<file path="src/rtl/uart_byte_fifo_if.sv">
// Byte stream bundle between the UART receiver, the FIFO and the byte consumer.
// Latency: none, this is only wiring.
// Backpressure: out_ready throttles the consumer side; the write side has no ready.
interface uart_byte_fifo_if #(
  parameter int WIDTH = 8
);
  logic             in_valid;
  logic [WIDTH-1:0] in_data;
  logic             out_valid;
  logic [WIDTH-1:0] out_data;
  logic             out_ready;

  // Producer/consumer side: writes bytes and accepts the head.
  modport master (
    output in_valid,
    output in_data,
    output out_ready,
    input  out_valid,
    input  out_data
  );

  // FIFO side.
  modport slave (
    input  in_valid,
    input  in_data,
    input  out_ready,
    output out_valid,
    output out_data
  );
endinterface

</file>
<file path="src/rtl/uart_byte_fifo.sv">
// First-word-fall-through byte queue between the UART rx strobe and a valid/ready consumer.
// Latency: a byte written at edge N is on out_data with out_valid=1 after edge N.
// Backpressure: none upstream; a byte arriving while full with no pop is dropped and counted.
module uart_byte_fifo #(
  parameter int DEPTH = 16,
  parameter int WIDTH = 8,
  localparam int CNT_W = $clog2(DEPTH) + 1
) (
  input  logic             clk,
  input  logic             rst,
  uart_byte_fifo_if.slave  bus,
  output logic [CNT_W-1:0] count,
  output logic             full,
  output logic             empty,
  output logic             overflow,
  input  logic             clr_overflow,
  output logic [7:0]       drop_cnt
);
  localparam int PTR_W = $clog2(DEPTH);

  logic [WIDTH-1:0] mem [DEPTH];
  logic [PTR_W-1:0] wr_ptr;
  logic [PTR_W-1:0] rd_ptr;
  logic             push;
  logic             pop;
  logic             drop;

  // Status decodes come from the count register only, never from pointer compare.
  assign empty         = (count == '0);
  assign full          = (count == CNT_W'(DEPTH));
  assign bus.out_valid = !empty;
  assign bus.out_data  = mem[rd_ptr];

  // A pop frees a slot in the same cycle, so a write to a full FIFO that is
  // being drained is accepted rather than dropped.
  assign pop  = bus.out_valid && bus.out_ready;
  assign push = bus.in_valid && (!full || pop);
  assign drop = bus.in_valid && full && !pop;

  // Storage write; contents are deliberately left untouched by reset.
  always_ff @(posedge clk) begin
    if (push) begin
      mem[wr_ptr] <= bus.in_data;
    end
  end

  // Pointers wrap modulo DEPTH through natural overflow of their width.
  always_ff @(posedge clk) begin
    if (rst) begin
      wr_ptr <= '0;
      rd_ptr <= '0;
    end else begin
      if (push) wr_ptr <= wr_ptr + PTR_W'(1);
      if (pop)  rd_ptr <= rd_ptr + PTR_W'(1);
    end
  end

  // Occupancy: simultaneous push and pop leave it unchanged.
  always_ff @(posedge clk) begin
    if (rst) begin
      count <= '0;
    end else begin
      case ({push, pop})
        2'b10:   count <= count + CNT_W'(1);
        2'b01:   count <= count - CNT_W'(1);
        default: count <= count;
      endcase
    end
  end

  // Sticky overflow and saturating drop counter; a drop beats a same-cycle clear.
  always_ff @(posedge clk) begin
    if (rst) begin
      overflow <= 1'b0;
      drop_cnt <= '0;
    end else if (drop) begin
      overflow <= 1'b1;
      if (clr_overflow)           drop_cnt <= 8'd1;
      else if (drop_cnt != 8'hFF) drop_cnt <= drop_cnt + 8'd1;
    end else if (clr_overflow) begin
      overflow <= 1'b0;
      drop_cnt <= '0;
    end
  end
endmodule

</file>
<file path="src/flat_wrapper.sv">
// flat-port wrapper written by rule: the top's interface ports become plain ports
module uart_byte_fifo_flat 
#(
  parameter int DEPTH = 16,
  parameter int WIDTH = 8,
  localparam int CNT_W = $clog2(DEPTH) + 1
)
  (clk, rst, count, full, empty, overflow, clr_overflow, drop_cnt, bus_in_valid, bus_in_data, bus_out_ready, bus_out_valid, bus_out_data);
  uart_byte_fifo_if #(.WIDTH(WIDTH)) bus_i ();
  input  logic clk;
  input  logic rst;
  output logic [CNT_W-1:0] count;
  output logic full;
  output logic empty;
  output logic overflow;
  input  logic clr_overflow;
  output logic [7:0] drop_cnt;
  input wire logic [$bits(bus_i.in_valid)-1:0] bus_in_valid;
  input wire logic [$bits(bus_i.in_data)-1:0] bus_in_data;
  input wire logic [$bits(bus_i.out_ready)-1:0] bus_out_ready;
  output wire logic [$bits(bus_i.out_valid)-1:0] bus_out_valid;
  output wire logic [$bits(bus_i.out_data)-1:0] bus_out_data;
  assign bus_i.in_valid = bus_in_valid;
  assign bus_i.in_data = bus_in_data;
  assign bus_i.out_ready = bus_out_ready;
  assign bus_out_valid = bus_i.out_valid;
  assign bus_out_data = bus_i.out_data;
  uart_byte_fifo #(.DEPTH(DEPTH), .WIDTH(WIDTH)) u_core (.clk(clk), .rst(rst), .bus(bus_i), .count(count), .full(full), .empty(empty), .overflow(overflow), .clr_overflow(clr_overflow), .drop_cnt(drop_cnt));
endmodule
</file>
<file path="config.mk">
export PLATFORM = asap7
export DESIGN_NAME = uart_byte_fifo_flat
export DESIGN_NICKNAME = d
export VERILOG_FILES = /design/src/rtl/uart_byte_fifo_if.sv /design/src/rtl/uart_byte_fifo.sv /design/src/flat_wrapper.sv
export SDC_FILE = /design/constraint.sdc
export NUM_CORES = 1
export LEC_CHECK = 0
export ABC_CLOCK_PERIOD_IN_PS = 1230
export BUFFER_PORTS_ARGS = -buffer_cell BUFx2_ASAP7_75t_R
export CORE_MARGIN = 2
export CORE_UTILIZATION = 50
export CORNER = WC
export CTS_BUF_LIST = BUFx2_ASAP7_75t_R
export CTS_CLUSTER_DIAMETER = 40
export DETAILED_ROUTE_END_ITERATION = 12
export GPL_ROUTABILITY_DRIVEN = 1
export GPL_TIMING_DRIVEN = 1
export PLACE_DENSITY = 0.65
export SYNTH_ARGS = -nofsm -noshare
export SYNTH_HDL_FRONTEND = slang
export SYNTH_SLANG_ARGS = --single-unit
</file>
<file path="constraint.sdc">
# times in ps, capacitances in fF
create_clock -name clk -period 1230 [get_ports clk]
set_input_delay 123 -clock clk [delete_from_list [all_inputs] [get_ports clk]]
set_output_delay 123 -clock clk [all_outputs]
set_load 5 [all_outputs]
</file>
### After elaboration in Yosys (flattened, before gate mapping)

Memory sizes are Yosys's and may differ from the RTL's. A register that Yosys moved wholly into a read port is not among the register bits.
Index checks and enable logic that the tools add are counted.

* $add $sub $neg: 5
* multiply operators: 0
* div/mod/pow operators: 0
* magnitude comparators: 0
* equality and inequality tests: 4
* shift operators: 0
* multiplexer cells: 11
* bitwise operators: 0
* reduce and logical (&&, ||, !) cells: 13

Operators with widths (number)
* 8-bit 2-to-1 mux: 4
* 5-bit one-hot mux with 2 select lines: 1
* 4-bit by 1-bit adder with 4-bit output (second input constant): 2
* 8-bit by 1-bit adder with 8-bit output (second input constant): 1
* 4-bit 2-to-1 mux: 2
* 8-bit != test (second input constant): 1
* 2-bit nonzero test: 3
* 5-bit by 1-bit adder with 5-bit output (second input constant): 1
* 5-bit == test (second input constant): 1
* 5-bit logical NOT: 1
* 5-bit by 1-bit subtractor with 5-bit output (second input constant): 1
* 1-bit logical AND: 4
* 1-bit 2-to-1 mux: 4
* 1-bit logical NOT: 3
* 2-bit by 1-bit == test with 1-bit output (second input constant): 1
* 2-bit == test (second input constant): 1
* 2-bit AND reduction: 1
* 1-bit logical OR: 1

* register bits: 22
* latch bits: 0
* RAM bits: 128
* ROM bits: 0
* memories kept: 1

Memories
* u_core.mem: depth 16, width 8, read ports 1, clocked after memory_dff 1, wr ports 1, line uart_byte_fifo.sv:21 `logic [WIDTH-1:0] mem [DEPTH];`

### Depth between registers and ports, before layout

* word-level depth: 7
* mapped depth: 12
* depth with buffers taken out: 11

### Least setup slack after synthesis

Ideal clock, no wire load.

* kind: flip-flop to flip-flop
* from: reg u_core.count[0]
* to: reg u_core.count[3]
* library setup time: 28.1 ps
* arrival: 577.8 ps
* data required time: 1201.9 ps
* setup slack: 624.0 ps
* stages on the path, launching flop included: 12
* clock period less this slack: 606.0 ps
* cell sequence: DFFHQNx1 > AND5x2 > OR3x1 > INVx1 > FAx1 > INVx1 > FAx1 > INVx1 > OR4x1 > OA211x2 > XNOR2x1 > AND2x2

* longest elaborated chain between the ends: 7
* elaborated cells on any way between the ends: 13
* classes of those cells: add/sub (2); eq/ne (3); mux (1); reduce/logical (7)

RTL lines
* start, declared: line uart_byte_fifo.sv:12 `output logic [CNT_W-1:0] count,`
* start signal, assigned: line uart_byte_fifo.sv:64 `2'b10: count <= count + CNT_W'(1);`
* start signal, assigned: line uart_byte_fifo.sv:65 `2'b01: count <= count - CNT_W'(1);`
* start signal, assigned: line uart_byte_fifo.sv:66 `default: count <= count;`
* 5-bit logical NOT (*): line uart_byte_fifo.sv:29 `assign empty = (count == '0);`
* via empty: line flat_wrapper.sv:14 `output logic empty;`
* 1-bit logical NOT (*): line uart_byte_fifo.sv:31 `assign bus.out_valid = !empty;`
* 1-bit logical AND (*): line uart_byte_fifo.sv:36 `assign pop = bus.out_valid && bus.out_ready;`
* 1-bit logical OR: line uart_byte_fifo.sv:37 `assign push = bus.in_valid && (!full || pop);`
* 1-bit logical AND: line uart_byte_fifo.sv:37
* 2-bit by 1-bit == test with 1-bit output or 2-bit == test (tied branches): line uart_byte_fifo.sv:63 `case ({push, pop})`
* 5-bit one-hot mux with 2 select lines or 2-bit nonzero test (tied branches)

Mark *: on every way through the listed nets, which the timed path passes. The rest lies on a longest branch.
A chain may end at the register's enable or synchronous reset.

==> results.sh <==
export IMPL_wirelength_um=2180
export IMPL_worstRegToRegCells=11
export IMPL_clk_latency_ps=131
export IMPL_cts_buffers=17
export IMPL_vias=7095
export IMPL_finalCriticalPeriod_ps=845
export IMPL_relSlewSlack=0.172
export IMPL_syn_area_per_cell_um2=0.126
export IMPL_crit_end="bus_out_data[3]"
export IMPL_hp_class="in2reg"
export IMPL_synth_distinct_cells=32
export IMPL_yosys_warnings=1
export IMPL_power_frac_comb=0.386
export IMPL_worst_clock_skew_ps=14.8
export IMPL_fillers=1125
export IMPL_synthCells=863
export IMPL_antenna_diode_count=0
export IMPL_ir_worst_vdd_mv=0.983
export IMPL_drc=0
export IMPL_start_util=0.509
export IMPL_htree_levels=4
export IMPL_portBuffers=37
export IMPL_worstMarginPinSlew_ps=265
export IMPL_post_cts_setup_buffer_count=0
export IMPL_grt_max_degree=73
export IMPL_grt_ovfl_total=0
export IMPL_end_kind="output port"
export IMPL_dieWidth_um=18.8
export IMPL_max_stage_delay_ps=176
export IMPL_synthesis_nets=878
export IMPL_placeableCoreArea_um2=214
export IMPL_crit_path_start_kind="flip-flop"
export IMPL_critPathSlowestCell="DFFHQNx3"
export IMPL_drive_above_1_share=0.229
export IMPL_hold_viol=0
export IMPL_finalNetCount=864
export IMPL_dp_hpwl_um=1480
export IMPL_placed_cells=937
export IMPL_num_rows=54
export IMPL_final_cell_mix="152 x DFFHQNx1, 139 x AO21x1, 113 x NOR2x1"
export IMPL_io_pins=38
export IMPL_drtPass1Iterations=3
export IMPL_cp_arrival_ps=722
export IMPL_slew_violations=0
export IMPL_chipHeight_um=18.8
export IMPL_seqPwrFrac=0.460
export IMPL_netSwitchingFraction=0.348
export IMPL_reg2reg_from="u_core.count[4]"
export IMPL_grt_pass1_vias=6396
export IMPL_critPathKind="reg2out"
export IMPL_netlist_area_um2=109
export IMPL_fmax_mhz=1180
export IMPL_grt_first_pass_wirelength_um=3370
export IMPL_cts_buffer_depth=2
export IMPL_p_sw_uw=127
export IMPL_rsz0062_at_grt="no"
export IMPL_maxCapViolCount=0
export IMPL_cts_tree="built"
export IMPL_finalSetupViolCount=0
export IMPL_layout_commonest_cell="DFFHQNx1"
export IMPL_cts_root_buf="BUFx2"
export IMPL_cts_sinks=154
export IMPL_power_share_clock=0.154
export IMPL_r2r_setup_slack_ps=591
export IMPL_drt_iter0_drc=160
export IMPL_gp_congestion=0.559
export IMPL_worstPathCellList="BUFx5 -> NAND2x1 -> OA211x2 -> OR3x1 -> AND3x1 -> AO21x1 -> BUFx2"
export IMPL_status="completed"
export IMPL_clk_pin_slew_ps=61
export IMPL_critPathMaxFanout=72
export IMPL_die_area_um2=352
export IMPL_viasPerCell=7.31
export IMPL_synth_seq_area_share=0.412
export IMPL_fin_crit_sh=0.687
export IMPL_p_per_area_nw_per_um2=3300
export IMPL_p_leak_uw=1.29
export IMPL_setup_tns_ps=0
export IMPL_ys_ff_latch=154
export IMPL_worstReg2RegEnd="u_core.count[3]"
export IMPL_cell_internal_pwr_uw=235
export IMPL_drtAntennaViolNets=0
export IMPL_fin_cells=970
export IMPL_flow_area_growth_from_synthesis_pct=0.788
export IMPL_grt_usage=0.0759
export IMPL_crit_required_ps=1107
export IMPL_wl_per_cell_um=2.25
[logic make-up (layout without fill, tap and decap cells)]
kind of cell	after synthesis	count (layout)	share of synthesized area
and+or+nand+nor	285	285	0.236
AOI/OAI and AO/OA	253	253	0.231
buffers and inverters	160	159	0.104
DFF	154	154	0.412
xor gates and xnor gates	9	9	0.0138
adders and majority gates	2	2	0.00374
[worst max-delay path: cells and delay by family, from the launching register on]
kind            cells  cell delay [ps]
buf+inv             2              177
flops               1              176
simple gates        3              103
compound gates      2              102
[repair_timing]
| action | CTS | global route |
|---|---|---|
| hold endpoints to repair | 1 | 0 |
| hold buffers | 1 | 0 |
| gates resized for setup | 0 | 0 |
[cell type report]
cell class	instances	area (um2)	area share
Tap cell	108	3.15	0.0286
Timing Repair Buffer	40	2.96	0.0269
Inverter	87	3.82	0.0347
Sequential cell	154	45.0	0.409
Multi-Input combinational cell	549	52.8	0.480
Clock buffer	21	1.53	0.0139
Clock inverter	11	0.729	0.00663
[power groups by stage]
stage | logic (uW) | clock network, uW | registers [uW]
6_report | 140 | 56.1 | 167
5_1_grt | 147 | 59.7 | 169
4_1_cts | 140 | 56.2 | 167
3_5_place_dp | 140 | 0 | 172
3_3_place_gp | 139 | 0 | 172
2_1_floorplan | 131 | 0 | 166
[metal layers]
layer | wire, um | vias to the layer above | track usage | part of all wire
M3 | 1070 | 365 | 0.155 | 0.49
M1 | - | 2819 | - | -
M2 | 876 | 3867 | 0.173 | 0.40
M7 | 0 | - | 0 | 0
M4 | 188 | 44 | 0.0238 | 0.086
M6 | 0 | 0 | 0 | 0
M5 | 46 | 0 | 0.0166 | 0.021
[Yosys cell counts]
| master | number | share of area |
|---|---|---|
| NOR2x1 | 113 | 0.091 |
| OA21x2 | 19 | 0.018 |
| NAND3x1 | 2 | 0.0029 |
| AND3x1 | 31 | 0.025 |
| OR2x2 | 10 | 0.0080 |
| OR4x1 | 3 | 0.0028 |
| AOI211x1 | 2 | 0.0032 |
| NAND2x2 | 1 | 0.0013 |
| AO21x2 | 8 | 0.0075 |
| AND4x1 | 11 | 0.010 |
| OAI21x1 | 20 | 0.021 |
| AO21x1 | 139 | 0.11 |
| BUFx6f | 18 | 0.024 |
| AND5x2 | 1 | 0.0027 |
| INVx1 | 87 | 0.035 |
| FAx1 | 2 | 0.0037 |
| XNOR2x2 | 3 | 0.0044 |
| XOR2x2 | 2 | 0.0029 |
| AO22x1 | 1 | 0.0012 |
| AND2x2 | 15 | 0.012 |
| OR5x1 | 1 | 0.0011 |
| NAND2x1 | 70 | 0.056 |
| OA211x2 | 62 | 0.066 |
| BUFx3 | 12 | 0.0096 |
| BUFx2 | 39 | 0.026 |
| AOI21x1 | 2 | 0.0021 |
| AND5x1 | 3 | 0.0032 |
| OR3x1 | 23 | 0.018 |
| BUFx12f | 4 | 0.0096 |
| DFFHQNx1 | 154 | 0.41 |
| AND2x4 | 1 | 0.0013 |
| XNOR2x1 | 4 | 0.0064 |
[per-stage QoR]
stage | util | power (uW) | setup slack (ps) | cell area (um2) | hold WS [ps]
finish | 0.513 | 363 | 385 | 110 | 22.2
global placement | 0.503 | 311 | 552 | 108 | 79.6
CTS | 0.513 | 364 | 396 | 110 | 18.6
detailed placement | 0.503 | 312 | 548 | 108 | 80.3
floorplan | - | 297 | 624 | 109 | 77.4
global route | 0.513 | 375 | 359 | 110 | 9.34
[how the worst min path moves through the flow]
| stage | from | end | slack [ps] | cells after the start |
|---|---|---|---|---|
| final | rst | u_core.count[4] | 22 | 3 |
| after global routing | rst | u_core.count[4] | 9 | 3 |
| after CTS | rst | u_core.count[4] | 19 | 3 |
| after detailed placement | u_core.mem[9][2] | u_core.mem[9][2] | 80 | 1 |
| after global placement | u_core.mem[9][2] | u_core.mem[9][2] | 80 | 1 |
| after floorplan | u_core.mem[9][4] | u_core.mem[9][4] | 77 | 1 |
[registers in the layout, summed over array words and instances, names as in the netlist, named ones only]
register         count
u_core.mem         128
u_core.drop_cnt      8
u_core.count         5
u_core.rd_ptr        4
u_core.wr_ptr        4
u_core.overflow      1
No activity file was read; power rests on OpenSTA's default activity.
